## src/rtl/uart_link_pkg.sv

```systemverilog
// Shared types and helpers for the host-side UART load/compute/unload link.
package uart_link_pkg;

  typedef enum logic [2:0] {
    IDLE,
    SEND_INS,
    SEND_DATA,
    RECV_RES,
    DONE
  } link_state_t;

  typedef enum logic [2:0] {
    FETCH,
    LATCH,
    PULSE,
    WAIT_LO,
    WAIT_HI
  } tx_sub_t;

  // Number of UART bytes needed to carry one word of the given width.
  function automatic int unsigned bytes_per_word(input int unsigned width,
                                                 input int unsigned uart_width);
    return (width + uart_width - 1) / uart_width;
  endfunction

endpackage

```

## src/rtl/word_byte_serializer.sv

```systemverilog
// Splits one loaded word into UART bytes, LSB first, with the tx_ready handshake.
// Sits in FETCH until load; the word is captured one cycle later (LATCH), which
// lines up with a synchronous read port addressed in the load cycle.
module word_byte_serializer
  import uart_link_pkg::*;
#(
  parameter int unsigned WORD_WIDTH = 60,
  parameter int unsigned UART_WIDTH = 8,
  localparam int unsigned NUM_BYTES = bytes_per_word(WORD_WIDTH, UART_WIDTH),
  localparam int unsigned CNT_WIDTH = (NUM_BYTES > 1) ? $clog2(NUM_BYTES) : 1
) (
  input  logic                  clk,
  input  logic                  rstN,
  input  logic                  load,
  input  logic [WORD_WIDTH-1:0] word,
  input  logic [CNT_WIDTH-1:0]  last_byte,
  input  logic                  tx_ready,
  output logic                  txByteStart,
  output logic [UART_WIDTH-1:0] byteForTx,
  output logic                  word_sent
);

  localparam int unsigned SHIFT_WIDTH = NUM_BYTES * UART_WIDTH;

  tx_sub_t                sub;
  logic [SHIFT_WIDTH-1:0] shift;
  logic [CNT_WIDTH-1:0]   byte_idx;
  logic [CNT_WIDTH-1:0]   last_idx;

  // Per-word byte sequencing: latch, then pulse / wait low / wait high per byte.
  always_ff @(posedge clk) begin
    if (!rstN) begin
      sub         <= FETCH;
      shift       <= '0;
      byte_idx    <= '0;
      last_idx    <= '0;
      txByteStart <= 1'b0;
      byteForTx   <= '0;
      word_sent   <= 1'b0;
    end else begin
      txByteStart <= 1'b0;
      word_sent   <= 1'b0;
      case (sub)
        FETCH: begin
          if (load) begin
            last_idx <= last_byte;
            sub      <= LATCH;
          end
        end
        LATCH: begin
          shift    <= SHIFT_WIDTH'(word);
          byte_idx <= '0;
          sub      <= PULSE;
        end
        PULSE: begin
          if (tx_ready) begin
            txByteStart <= 1'b1;
            byteForTx   <= shift[UART_WIDTH-1:0];
            sub         <= WAIT_LO;
          end
        end
        WAIT_LO: begin
          if (!tx_ready) sub <= WAIT_HI;
        end
        WAIT_HI: begin
          if (tx_ready) begin
            shift <= shift >> UART_WIDTH;
            if (byte_idx == last_idx) begin
              word_sent <= 1'b1;
              sub       <= FETCH;
            end else begin
              byte_idx <= byte_idx + CNT_WIDTH'(1);
              sub      <= PULSE;
            end
          end
        end
        default: sub <= FETCH;
      endcase
    end
  end

endmodule

```

## src/rtl/uart_host_link.sv

```systemverilog
// Host end of the UART link: streams the instruction image and data image out,
// then collects the result words sent back and writes them to the result RAM.
module uart_host_link
  import uart_link_pkg::*;
#(
  parameter int unsigned INS_WIDTH       = 8,
  parameter int unsigned DATA_WIDTH      = 60,
  parameter int unsigned INS_ADDR_WIDTH  = 8,
  parameter int unsigned DATA_ADDR_WIDTH = 12,
  parameter int unsigned UART_WIDTH      = 8
) (
  input  logic                       clk,
  input  logic                       rstN,
  input  logic                       start,
  input  logic [DATA_ADDR_WIDTH-1:0] data_last_addr,
  input  logic [DATA_ADDR_WIDTH-1:0] res_start_addr,
  input  logic [DATA_ADDR_WIDTH-1:0] res_end_addr,
  output logic [INS_ADDR_WIDTH-1:0]  ins_rd_addr,
  input  logic [INS_WIDTH-1:0]       ins_rd_data,
  output logic [DATA_ADDR_WIDTH-1:0] dat_rd_addr,
  input  logic [DATA_WIDTH-1:0]      dat_rd_data,
  output logic                       res_wr_en,
  output logic [DATA_ADDR_WIDTH-1:0] res_wr_addr,
  output logic [DATA_WIDTH-1:0]      res_wr_data,
  output logic                       txByteStart,
  output logic [UART_WIDTH-1:0]      byteForTx,
  input  logic                       tx_ready,
  input  logic                       rx_new_byte_indicate,
  input  logic [UART_WIDTH-1:0]      byteFromRx,
  output logic                       busy,
  output logic                       done,
  output logic                       err
);

  localparam int unsigned BYTES_PER_WORD = bytes_per_word(DATA_WIDTH, UART_WIDTH);
  localparam int unsigned ACC_WIDTH      = BYTES_PER_WORD * UART_WIDTH;
  localparam int unsigned BCNT_WIDTH     = (BYTES_PER_WORD > 1) ? $clog2(BYTES_PER_WORD) : 1;
  localparam logic [BCNT_WIDTH-1:0]     LAST_BYTE = BCNT_WIDTH'(BYTES_PER_WORD - 1);
  localparam logic [INS_ADDR_WIDTH-1:0] INS_LAST  = '1;

  link_state_t                state;
  logic                       load;
  logic                       word_sent;
  logic [DATA_ADDR_WIDTH-1:0] data_last_q;
  logic [DATA_ADDR_WIDTH-1:0] res_start_q;
  logic [DATA_ADDR_WIDTH-1:0] res_end_q;
  logic [DATA_ADDR_WIDTH-1:0] res_addr;
  logic [ACC_WIDTH-1:0]       acc;
  logic [BCNT_WIDTH-1:0]      rx_idx;

  logic [DATA_WIDTH-1:0]      tx_word;
  logic [BCNT_WIDTH-1:0]      tx_last;
  logic [ACC_WIDTH-1:0]       acc_next;

  // Serializer source select and receive byte-lane merge.
  always_comb begin
    tx_word  = dat_rd_data;
    tx_last  = LAST_BYTE;
    if (state == SEND_INS) begin
      tx_word = DATA_WIDTH'(ins_rd_data);
      tx_last = '0;
    end
    acc_next = acc | (ACC_WIDTH'(byteFromRx) << (32'(rx_idx) * UART_WIDTH));
  end

  word_byte_serializer #(
    .WORD_WIDTH (DATA_WIDTH),
    .UART_WIDTH (UART_WIDTH)
  ) u_ser (
    .clk         (clk),
    .rstN        (rstN),
    .load        (load),
    .word        (tx_word),
    .last_byte   (tx_last),
    .tx_ready    (tx_ready),
    .txByteStart (txByteStart),
    .byteForTx   (byteForTx),
    .word_sent   (word_sent)
  );

  // Session sequencing: instruction stream, data stream, result capture.
  always_ff @(posedge clk) begin
    if (!rstN) begin
      state       <= IDLE;
      load        <= 1'b0;
      data_last_q <= '0;
      res_start_q <= '0;
      res_end_q   <= '0;
      res_addr    <= '0;
      acc         <= '0;
      rx_idx      <= '0;
      ins_rd_addr <= '0;
      dat_rd_addr <= '0;
      res_wr_en   <= 1'b0;
      res_wr_addr <= '0;
      res_wr_data <= '0;
      busy        <= 1'b0;
      done        <= 1'b0;
      err         <= 1'b0;
    end else begin
      load      <= 1'b0;
      res_wr_en <= 1'b0;
      case (state)
        IDLE, DONE: begin
          if (start) begin
            data_last_q <= data_last_addr;
            res_start_q <= res_start_addr;
            res_end_q   <= res_end_addr;
            ins_rd_addr <= '0;
            dat_rd_addr <= '0;
            acc         <= '0;
            rx_idx      <= '0;
            load        <= 1'b1;
            busy        <= 1'b1;
            done        <= 1'b0;
            err         <= 1'b0;
            state       <= SEND_INS;
          end
        end
        SEND_INS: begin
          if (word_sent) begin
            load <= 1'b1;
            if (ins_rd_addr == INS_LAST) state <= SEND_DATA;
            else ins_rd_addr <= ins_rd_addr + INS_ADDR_WIDTH'(1);
          end
        end
        SEND_DATA: begin
          if (word_sent) begin
            if (dat_rd_addr == data_last_q) begin
              if (res_start_q > res_end_q) begin
                busy  <= 1'b0;
                done  <= 1'b1;
                err   <= 1'b1;
                state <= DONE;
              end else begin
                res_addr <= res_start_q;
                state    <= RECV_RES;
              end
            end else begin
              dat_rd_addr <= dat_rd_addr + DATA_ADDR_WIDTH'(1);
              load        <= 1'b1;
            end
          end
        end
        RECV_RES: begin
          if (rx_new_byte_indicate) begin
            if (rx_idx == LAST_BYTE) begin
              res_wr_en   <= 1'b1;
              res_wr_addr <= res_addr;
              res_wr_data <= DATA_WIDTH'(acc_next);
              acc         <= '0;
              rx_idx      <= '0;
              if (res_addr == res_end_q) begin
                busy  <= 1'b0;
                done  <= 1'b1;
                state <= DONE;
              end else begin
                res_addr <= res_addr + DATA_ADDR_WIDTH'(1);
              end
            end else begin
              acc    <= acc_next;
              rx_idx <= rx_idx + BCNT_WIDTH'(1);
            end
          end
        end
        default: state <= IDLE;
      endcase
    end
  end

endmodule

```

## config.mk

```make
export PLATFORM = asap7
export DESIGN_NAME = uart_host_link
export DESIGN_NICKNAME = d
export VERILOG_FILES = /design/src/rtl/uart_link_pkg.sv /design/src/rtl/word_byte_serializer.sv /design/src/rtl/uart_host_link.sv
export SDC_FILE = /design/constraint.sdc
export NUM_CORES = 1
export LEC_CHECK = 0
export BUFFER_PORTS_ARGS = -buffer_cell BUFx4_ASAP7_75t_R
export CAP_MARGIN = 20
export CORE_MARGIN = 2
export CORE_UTILIZATION = 53
export CORNER = BC
export DETAILED_ROUTE_END_ITERATION = 8
export GPL_TIMING_DRIVEN = 0
export PLACE_DENSITY = 0.79
export SLEW_MARGIN = 20
export SYNTH_ARGS = -nofsm -noshare
export SYNTH_HDL_FRONTEND = slang
export SYNTH_SLANG_ARGS = --single-unit
```

## constraint.sdc

```tcl
# times in ps, capacitances in fF
create_clock -name clk -period 241 [get_ports clk]
set_input_delay 12.05 -clock clk [delete_from_list [all_inputs] [get_ports clk]]
set_output_delay 12.05 -clock clk [all_outputs]
set_load 2 [all_outputs]
```

Word-level counts from Yosys, hierarchy flattened
Cells that the tools add are included.
W data, S select, Z words.
{"block": "word_totals", "ff_bits": 298, "latchBits": 0, "mem_bits_rw": 0, "romBits": 0, "input_bits": 117, "output_inout_bits": 105, "word_cells": 159, "n_memories": 0}
{"block": "op_classes", "n_addsub": 5, "n_mul": 0, "n_div": 0, "n_lt_le_gt_ge": 1, "eq_ne": 31, "shift": 1, "mux": 71, "bitwise": 1, "reduce_logical": 26}
{"cell": "$mux W64", "n": 4}
{"cell": "$pmux W64 S2", "n": 2}
{"cell": "$mux W12", "n": 9}
{"cell": "$or A64 B64 Y64", "n": 1}
{"cell": "$shl A8 B6 Y64", "n": 1}
{"cell": "$mux W60", "n": 1}
{"cell": "$mux W3", "n": 19}
{"cell": "$pmux W12 S2", "n": 2}
{"cell": "$ne A2 B2 Y1 const B", "n": 15}
{"cell": "$add A12 B1 Y12 const B", "n": 2}
{"cell": "$eq A12 B12 Y1", "n": 2}
{"cell": "$mux W8", "n": 3}
{"cell": "$mux W1", "n": 21}
{"cell": "$pmux W8 S2", "n": 1}
{"cell": "$reduce_and A8 Y1", "n": 2}
{"cell": "$pmux W3 S5", "n": 1}
{"cell": "$reduce_and A3 Y1", "n": 5}
{"cell": "$eq A3 B2 Y1 const B", "n": 4}
{"cell": "$gt A12 B12 Y1", "n": 1}
{"cell": "$pmux W3 S2", "n": 2}
{"cell": "$pmux W3 S4", "n": 1}
{"cell": "$reduce_and A4 Y1", "n": 3}
{"cell": "$reduce_and A2 Y1", "n": 5}
{"cell": "$reduce_bool A2 Y1", "n": 5}
{"cell": "15 further kinds", "n": 24}

Logic depth before layout (Yosys ltp)
Gate-level depths: netlist of the first run.
{"block": "depth", "ltp_word": 5, "mapped_depth": 10, "ltp_nobuf": 7}

Cells and area by module
A second synthesis of the first run with hierarchy kept.
{"block": "hier_totals", "cells_unflattened": 1606, "hier_area_um2": 203.639}
{"module": "uart_host_link", "n_inst": 1, "cells_per_inst": 1183, "area_each_um2": 148.526, "seq_area_each_um2": 61.528}
{"module": "word_byte_serializer", "n_inst": 1, "cells_per_inst": 423, "area_each_um2": 55.112, "seq_area_each_um2": 23.036}

Worst setup path before layout of the first run
Ideal clock, no wire load.
{"block": "synth_timing", "path_kind": "register to register", "startpoint": "register res_end_q[11]", "endpoint": "register res_addr[10]", "setup_ps": 15.3, "arrival_ps": 222.1, "required_time_ps": 225.7, "slack_ps": 3.7, "path_stages_with_launch": 10, "path_buffers": 2, "cell_sequence": "DFFHQNx1 -> BUFx6f -> XOR2x1 -> OR4x1 -> OR3x1 -> AO221x1 -> AO31x2 -> BUFx12f -> NAND2x1 -> AO32x2"}
{"block": "synth_via", "elab_chain_len": 3}
{"item": "start, declared", "line": "uart_host_link.sv:46", "text": "logic [DATA_ADDR_WIDTH-1:0] res_end_q;"}
{"item": "start signal, assigned", "line": "uart_host_link.sv:108", "text": "res_end_q <= res_end_addr;"}
{"item": "$gt A12 B12 Y1 / $eq A12 B12 Y1 (equally long branches)", "line": "uart_host_link.sv:130, uart_host_link.sv:153"}
{"item": "$ne A2 B2 Y1 (no line)"}
{"item": "$reduce_and A7 Y1 (no line) *"}
{"item": "end signal, assigned", "line": "uart_host_link.sv:136", "text": "res_addr <= res_start_q;"}
{"item": "end signal, assigned", "line": "uart_host_link.sv:158", "text": "res_addr <= res_addr + DATA_ADDR_WIDTH'(1);"}
{"item": "end, declared", "line": "uart_host_link.sv:47", "text": "logic [DATA_ADDR_WIDTH-1:0] res_addr;"}
Mark *: on every way between the ends. The rest lies on a longest branch, timed or not.
A chain may end at the register's enable or synchronous reset.

Worst setup path in the final report of the first run
{"block": "layout_timing", "startpoint": "register res_addr[4]", "endpoint": "register res_addr[8]"}
{"block": "layout_via", "elab_chain_len": 5}
{"item": "$add A12 B1 Y12", "line": "uart_host_link.sv:158"}
{"item": "$mux W12", "line": "uart_host_link.sv:153", "text": "if (res_addr == res_end_q) begin"}
{"item": "$mux W12", "line": "uart_host_link.sv:147", "text": "if (rx_idx == LAST_BYTE) begin"}
{"item": "$mux W12", "line": "uart_host_link.sv:146", "text": "if (rx_new_byte_indicate) begin"}
{"item": "$pmux W12 S2", "line": "uart_host_link.sv:103", "text": "case (state)"}
Parallel ways exist; a longest one is shown, timed or not. The select of a mux whose other input is x is not followed.

==> results of run 1 <==
-- path summary, 6_finish.rpt --
kind,slack [ps],cells after the start,endpoint,start
min reg2reg,40,1,ins_rd_addr[7]$_SDFFE_PN0P_,ins_rd_addr[7]$_SDFFE_PN0P_
max reg2reg,-0.2,7,res_addr[8]$_SDFFE_PN0P_,res_addr[4]$_SDFFE_PN0P_
max,-0.2,7,res_addr[8]$_SDFFE_PN0P_,res_addr[4]$_SDFFE_PN0P_
min,5,6,u_ser.shift[57]$_SDFFE_PN0P_,dat_rd_data[57]
-- synth_stat cells (9+ instances only) --
cell type	number	area share [%]
AND2x2	31	1.4
AND3x1	101	4.4
AO21x1	95	4.2
AO221x1	45	3.3
AOI211x1	9	0.79
AOI21x1	10	0.58
BUFx2	119	4.3
DFFHQNx1	288	42
INVx1	268	5.9
NAND2x1	81	3.5
NOR2x1	16	0.70
OA211x2	246	14
OA21x2	22	1.1
OAI21x1	19	1.1
OR2x2	75	3.3
OR3x1	21	0.92
OR4x1	20	1.0
XOR2x2	35	2.8
-- timing repair --
action | 4_1_cts | 5_1_grt
hold buffers | 295 | 1
setup endpoints to repair | 83 | 100
hold endpoints to repair | 152 | 1
pin swaps | 4 | 6
setup buffers | 13 | 12
gates resized for setup | 13 | 14
gates cloned | 0 | 0
-- power by group --
part / switching (mW) / internal [mW]
registers: 0.121 / 2.11
logic: 0.903 / 0.974
clock network: 0.641 / 0.738
total: 1.67 / 3.82
-- layout make-up --
cell class              count  area [um^2]  area share, %
clock inverters             2       0.1750        0.06782
well taps                 142        4.141          1.605
clock buffers              50        7.232          2.803
plain buffers             127        9.914          3.843
flip-flops and latches    288        84.17          32.63
inverters                 268        11.77          4.561
multi-input cells         876        94.38          36.58
repair buffers            541        46.22          17.91
-- cell families (layout without fill, tap and decap cells) --
logic type                 Yosys count  count (layout)  synth area share, %
adders and majority gates            1               1              0.06573
xor gates and xnor gates            41              41                3.301
DFF                                288             288                42.07
and+or+nand+nor                    359             359                16.14
buffers and inverters              395             988                10.79
AOI/OAI and AO/OA                  475             475                27.64
-- sequential cells by signal, summed over array words and instances (netlist names), 3 cells and up --
signal,count
rx_idx,3
res_start_q,12
u_ser.byte_idx,3
res_wr_addr,12
acc,60
res_addr,12
data_last_q,12
u_ser.sub,3
state,3
res_end_q,12
res_wr_data,60
u_ser.shift,60
ins_rd_addr,8
dat_rd_addr,12
u_ser.byteForTx,8
-- worst max-delay path: cells and delay by family (launching register included) --
kind / cells / cell delay (ps)
flops: 1 / 50
xor+xnor: 1 / 28
buf+inv: 1 / 21
compound gates: 2 / 56
simple gates: 3 / 74
-- per-layer routing --
layer / track usage [%] / part of all wire [%] / vias to the layer above
M1: - / - / 6502
M2: 24.66 / 35 / 8901
M3: 23.70 / 49 / 1283
M4: 3.008 / 11 / 242
M5: 3.794 / 5.1 / 2
M6: 0 / 0 / 0
M7: 0 / 0 / -
-- metrics by stage --
stage	instances	instance area [um^2]	hold WS [ps]	worst slack (ps)
detailed placement	1921	226.2	34.22	-16.34
global placement	1921	226.2	34.55	-13.99
finish	2294	258.0	5.288	-0.1521
floorplan	1559	199.6	12.18	3.658
global route	2294	258.0	0.6144	-3.537
CTS	2281	256.6	0.1915	0.1218
==> flow_summary.yaml, run 1 <==
status:
  status: "finished, violations left"
  violations: "setup timing"
finish:
  nets: 2254
  antennaDiodeCount: 0
  utilization_pct: 69.62
  drive_above_1_share_pct: 54.41
  mostFrequentLayoutCells: "BUFx2, DFFHQNx1, INVx1"
  nFillCells: 1715
  syn_to_final_growth_pct: 29.24
  mostFrequentLayoutCell: "BUFx2"
sta:
  worstMarginPinSlew_ps: 53.58
  fmax_ghz: 4.147
  fin_tns_setup_ps: -0.2219
  grt_setup_unrepaired: "true"
  finClkSkew_ps: 4.466
  finalMaxSlewViolations: 0
  period_share_pct: 100.1
  fin_crit_ps: 241.2
  hold_violations: 0
  fin_ws_ps: -0.1521
  finalSetupViolCount: 2
  max_slew_margin_pct: 83.26
die:
  pin_count: 222
  die_w_um: 23.41
  core_um2: 370.6
  die_h_um: 23.41
  die-area_um2: 547.9
  start_util_pct: 53.87
  rows: 71
detailed_routing:
  drc: 0
  firstDrtPassIters: 4
  drt_iter0_drc: 486
  wl_m2_um: 1886
  routed-wl-m4_um: 618
  routed-via-count: 16930
  wl_per_cell_um: 2.359
  postRouteAntennaNets: 0
  viasPerCell: 7.380
  route.m3.wl_um: 2632
  routed_wirelength_um: 5412
logic_synthesis:
  async_reset_ff_share_pct: 0
  avgSynthCellArea_um2: 0.1280
  yosysWarnings: 1
  synth_flop_cell: "DFFHQNx1"
  yosysSeqAreaShare_pct: 42.07
  postSynthCellCount: 1559
  syn_nets: 1676
  synth.distinct_cells: 43
  synth_area_um2: 199.6
  yosys_register_bits: 288
power_and_ir_drop:
  leakagePower_nw: 180.5
  p_total_mw: 5.488
  ir_drop_uv: 6761
  p_per_area_nw_per_um2: 21270
critical_path:
  crit_chain: "XOR2x2 > OR4x1 > OR4x1 > OA211x2 > BUFx4f > AND2x4 > AO32x2"
  worst_setup_path_start_kind: "flop"
  path_common_cell: "OR4x1"
  required_ps: 305
  cp_max_fo: 10
  critPathCaptureType: "flop"
  cp.arrival_ps: 305
  critPathMaxStageDelay_ps: 50
  criticalPathCategory: "flop to flop"
  cp_slowest_cell: "DFFHQNx1"
grt:
  grt_pass1_vias: 15366
  grt-ovfl-total: 0
  grt_pass1_wl_um: 8207
  grt_usage_pct: 11.37
  grt_max_degree: 12
cts:
  cts-buffers-inserted: 35
  cts-htree-levels: 2
  root_buffer: "BUFx4"
  clk_pin_slew_worst_paths_ps: 12
  clk_latency_ps: 72
  cts_num_sinks: 288
  cts_buffer_depth: 3
  cts_tree: "built"
placed_design:
  hpwl_um: 3691
  io_buffers: 220
  place_congestion: 0.5939
flow_run:
  maxCapViolCount: 0
worst_hold_path:
  worstHoldPathType: "primary input to flop"
Note: power is estimated with default switching activity, not from simulation.
==> run 2: changes to the inputs <==
TNS_END_PERCENT = 30   (was default)
==> flow_summary.yaml, run 2 (synthesis gave the netlist of run 1 again) <==
power_and_ir_drop:
  leakagePower_nw: 180.5
  ir_drop_uv: 6761
  p_per_area_nw_per_um2: 21270
  p_total_mw: 5.488
critical_path:
  path_common_cell: "OR4x1"
  cp_slowest_cell: "DFFHQNx1"
  critPathBufInv: 1
  critPathMaxStageDelay_ps: 50
  cp.arrival_ps: 305
  cp_max_fo: 10
  r2r-start: "res_addr[4]$_SDFFE_PN0P_"
  required_ps: 305
  criticalPathCategory: "flop to flop"
  cp-startpoint: "res_addr[4]$_SDFFE_PN0P_"
  critPathCaptureType: "flop"
  crit_chain: "XOR2x2 > OR4x1 > OR4x1 > OA211x2 > BUFx4f > AND2x4 > AO32x2"
  crit_family: "simple AND/OR/NAND/NOR gates"
  worst_setup_path_start_kind: "flop"
placed_design:
  place_congestion: 0.5939
  pre_cts_slack_ps: -16.34
  io_buffers: 220
  hpwl_um: 3691
worst_hold_path:
  hold_path.startpoint: "dat_rd_data[57]"
  worstHoldPathType: "primary input to flop"
detailed_routing:
  drc: 0
  drt_iter0_drc: 486
  routed_wirelength_um: 5412
  postRouteAntennaNets: 0
  firstDrtPassIters: 4
  viasPerCell: 7.380
  wl_per_cell_um: 2.359
  routed-via-count: 16930
grt:
  grt_usage_pct: 11.37
  grt_max_degree: 12
  grt_pass1_wl_um: 8207
  grt-ovfl-total: 0
  grt_pass1_vias: 15366
sta:
  fmax_ghz: 4.147
  finClkSkew_ps: 4.466
  period_share_pct: 100.1
  worstMarginPinSlew_ps: 53.58
  fin_ws_ps: -0.1521
  grt_setup_unrepaired: "true"
  finalSetupViolCount: 4
  fin_tns_setup_ps: -0.2949
  finalMaxSlewViolations: 0
  max_slew_margin_pct: 83.26
  hold_violations: 0
  fin_crit_ps: 241.2
status:
  violations: "setup timing"
  status: "finished, violations left"
die:
  start_util_pct: 53.87
  core_um2: 370.6
  die_w_um: 23.41
  pin_count: 222
  rows: 71
  die-area_um2: 547.9
  die_h_um: 23.41
cts:
  cts-buffers-inserted: 35
  cts_num_sinks: 288
  cts_buffer_depth: 3
  clk_latency_ps: 72
  cts_tree: "built"
  cts-htree-levels: 2
  clk_pin_slew_worst_paths_ps: 12
  root_buffer: "BUFx4"
finish:
  nets: 2254
  drive_above_1_share_pct: 54.37
  top_regs: "acc x60, res_wr_data x60, u_ser.shift x60"
  mostFrequentLayoutCell: "BUFx2"
  mostFrequentLayoutCells: "BUFx2, DFFHQNx1, INVx1"
  antennaDiodeCount: 0
  syn_to_final_growth_pct: 29.23
flow_run:
  maxCapViolCount: 0
[run 2: cell types whose count changed in the layout (fill, tap and decap cells not counted)]
cell   previous run  this run
INVx1           265       266
INVx2             3         2
[run 2: worst min-delay path: stages]
cell	delay (ps)
BUFx2	11
BUFx4	17
BUFx2	13
AND3x1	10
AO21x1	12
AND2x2	13
[run 2: cell type report]
cell class | count | area [um^2]
fillers | 1715 | 112.6
multi-input cells | 876 | 94.38
flip-flops and latches | 288 | 84.17
repair buffers | 541 | 46.22
inverters | 268 | 11.75
plain buffers | 127 | 9.914
clock buffers | 50 | 7.232
well taps | 142 | 4.141
clock inverters | 2 | 0.1750
[run 2: where the power goes]
group	switching [mW]	internal (mW)	total (mW)	leakage, nW
registers	0.121	2.11	2.23	47.9
clock network	0.641	0.738	1.38	6.12
logic	0.903	0.974	1.88	126
total	1.66	3.82	5.49	180
[run 2: path summary, 6_finish.rpt]
check / end / slack [ps] / cells after the start
setup reg to reg: res_addr[8]$_SDFFE_PN0P_ / -0.2 / 7
hold reg to reg: ins_rd_addr[7]$_SDFFE_PN0P_ / 40 / 1
setup / recovery: res_addr[8]$_SDFFE_PN0P_ / -0.2 / 7
hold / removal: u_ser.shift[57]$_SDFFE_PN0P_ / 5 / 6
[run 2: what timing repair did]
item,CTS,global route
hold endpoints to repair,152,1
hold buffers,295,1
pin swaps,4,6
endpoints found under the setup margin,83,100
setup buffers,13,12
gates resized for setup,13,13
[run 2: metal layers]
layer	track usage [%]	vias to the layer above	wire length [um]
M6	0	0	0
M4	3.008	242	618
M7	0	-	0
M1	-	6502	-
M5	3.794	2	274
M2	24.66	8901	1886
M3	23.70	1283	2632
[run 2: stage by stage]
step	hold WS, ps	std cells	utilization, %	instance area, um^2
4_1_cts	0.1915	2281	69.23	256.6
5_1_grt	0.6144	2294	69.61	258.0
3_3_place_gp	34.55	1921	61.04	226.2
2_1_floorplan	12.18	1559	-	199.6
3_5_place_dp	34.22	1921	61.04	226.2
6_report	5.288	2294	69.61	258.0
==> run 3: changes to the inputs <==
CORE_UTILIZATION = 26   (was 53)
PLACE_DENSITY = 0.46   (was 0.79)
RECOVER_POWER = 25   (was default)
==> flow_summary.yaml, run 3 (synthesis gave the netlist of run 1 again) <==
status:
  status: "finished, violations left"
  violations: "setup timing"
power_and_ir_drop:
  p_total_mw: 5.738
  ir_drop_uv: 6847
  leakagePower_nw: 182.7
  p_per_area_nw_per_um2: 21990
placed_design:
  hpwl_um: 4626
  io_buffers: 220
  pre_cts_slack_ps: -17.51
  place_congestion: 0.5449
finish:
  multiInputGateArea_um2: 94.70
  regArea_um2: 84.20
  syn_to_final_growth_pct: 30.73
  nets: 2213
  antennaDiodeCount: 0
  mostFrequentLayoutCells: "BUFx2, DFFHQNx1, INVx1"
  top_regs: "acc x60, res_wr_data x60, u_ser.shift x60"
  mostFrequentLayoutCell: "BUFx2"
  nFillCells: 3713
  drive_above_1_share_pct: 53.89
sta:
  fin_crit_ps: 243.8
  worstMarginPinSlew_ps: 53.09
  hold_violations: 0
  finClkSkew_ps: 7.694
  finalSetupViolCount: 7
  fmax_ghz: 4.101
  fin_ws_ps: -2.824
  finalMaxSlewViolations: 0
  grt_setup_unrepaired: "true"
  max_slew_margin_pct: 83.41
  period_share_pct: 101.2
detailed_routing:
  wl_per_cell_um: 2.626
  firstDrtPassIters: 4
  postRouteAntennaNets: 0
  drc: 0
  drt_iter0_drc: 419
  viasPerCell: 7.012
  routed-via-count: 16577
  routed_wirelength_um: 6208
grt:
  grt_max_degree: 23
  grt-ovfl-total: 0
  grt_pass1_vias: 15034
  grt_usage_pct: 7.087
  grt_pass1_wl_um: 8975
critical_path:
  rr_worst_depth: 8
  r2r-start: "res_addr[7]$_SDFFE_PN0P_"
  r2r_slack_ps: -3
  cp.arrival_ps: 302
  worst_setup_path_start_kind: "flop"
  criticalPathCategory: "flop to flop"
  critPathCaptureType: "flop"
  cp_max_fo: 5
  timing.rr.end: "res_addr[3]$_SDFFE_PN0P_"
  required_ps: 300
cts:
  cts-htree-levels: 1
  cts-buffers-inserted: 18
  cts_num_sinks: 288
  clk_pin_slew_worst_paths_ps: 13
  cts_buffer_depth: 3
  root_buffer: "BUFx8"
  cts_tree: "built"
  clk_latency_ps: 70
die:
  start_util_pct: 26.22
  die_w_um: 31.71
  rows: 102
  core_um2: 761.4
  die-area_um2: 1005
  pin_count: 222
  die_h_um: 31.71
worst_hold_path:
  hold_path.startpoint: "byteFromRx[3]"
  hold-path-endpoint: "res_wr_data[43]$_SDFFE_PN0P_"
  hold-path-cell-count: 4
  worstHoldPathType: "primary input to flop"
flow_run:
  maxCapViolCount: 0
## run 3: cell types whose count changed in the layout (fill, tap and decap cells not counted), moves of 6 or more
| cell | change |
|---|---|
| NAND2x1 | -6 |
| NAND2x2 | +6 |
| BUFx3 | +6 |
| BUFx2 | -43 |
| BUFx16f | +16 |
| BUFx6f | +7 |
| BUFx8 | -29 |
## run 3: metrics by stage
step | setup TNS [ps] | hold slack, ps | area (um^2) | util (%) | cells
2_1_floorplan | 0 | 12.18 | 199.6 | - | 1559
3_3_place_gp | -1022 | 36.12 | 229.5 | 30.15 | 2035
3_5_place_dp | -1227 | 35.92 | 229.5 | 30.15 | 2035
4_1_cts | -9.201 | 0.01088 | 259.5 | 34.09 | 2352
5_1_grt | -55.24 | 1.317 | 261.0 | 34.27 | 2364
6_report | -9.456 | 4.726 | 261.0 | 34.27 | 2364
## run 3: where the power goes
part	switching [mW]	leakage, nW	internal (mW)
Sequential	0.117	48.0	2.11
Clock	0.684	7.68	0.895
Combinational	0.917	127	1.02
Total	1.72	183	4.02
## run 3: cell type report
class / count / area share [%]
plain buffers: 126 / 3.816
inverters: 268 / 4.509
multi-input cells: 876 / 36.29
clock buffers: 30 / 2.955
well taps: 256 / 2.860
clock inverters: 2 / 0.05587
repair buffers: 518 / 17.25
flip-flops and latches: 288 / 32.26
## run 3: worst max-delay path by stage
stage                                     from                   endpoint  slack [ps]  depth (start not counted)
floorplan           res_end_q[11]$_SDFFE_PN0P_  res_addr[10]$_SDFFE_PN0P_           4                          9
global placement        rx_idx[1]$_SDFFE_PN0P_  res_addr[10]$_SDFFE_PN0P_         -19                          8
detailed placement      rx_idx[1]$_SDFFE_PN0P_  res_addr[10]$_SDFFE_PN0P_         -18                          8
CTS                  res_end_q[9]$_SDFFE_PN0P_  res_addr[10]$_SDFFE_PN0P_          -3                          8
global route         res_end_q[5]$_SDFFE_PN0P_   res_addr[6]$_SDFFE_PN0P_          -6                          9
finish                res_addr[7]$_SDFFE_PN0P_   res_addr[3]$_SDFFE_PN0P_          -3                          8
## run 3: per-layer routing
| metal | vias up | global-route usage [%] | routed length [um] |
|---|---|---|---|
| M1 | 6416 | - | - |
| M6 | 0 | 0 | 0 |
| M3 | 808 | 14.48 | 2932 |
| M5 | 2 | 1.634 | 268 |
| M2 | 9169 | 16.53 | 2569 |
| M7 | - | 0 | 0 |
| M4 | 182 | 1.704 | 438 |
## run 3: critical path, cell delays in order, from the launching register on
cell and delay, ps:
DFFHQNx1 52, XOR2x2 28, OR4x1 32, OR4x1 28, OA211x2 34, BUFx6f 17, OA21x2 14, NAND2x2 8
AO32x2 20
## run 3: what timing repair did
action                                  in CTS  in global routing
pin swaps                                   14                 14
setup buffers                               23                 10
resized for setup                           33                 14
gates cloned                                 2                  2
endpoints found under the setup margin     123                 95
hold buffers                               260                  1
endpoints found under the hold margin      117                  1
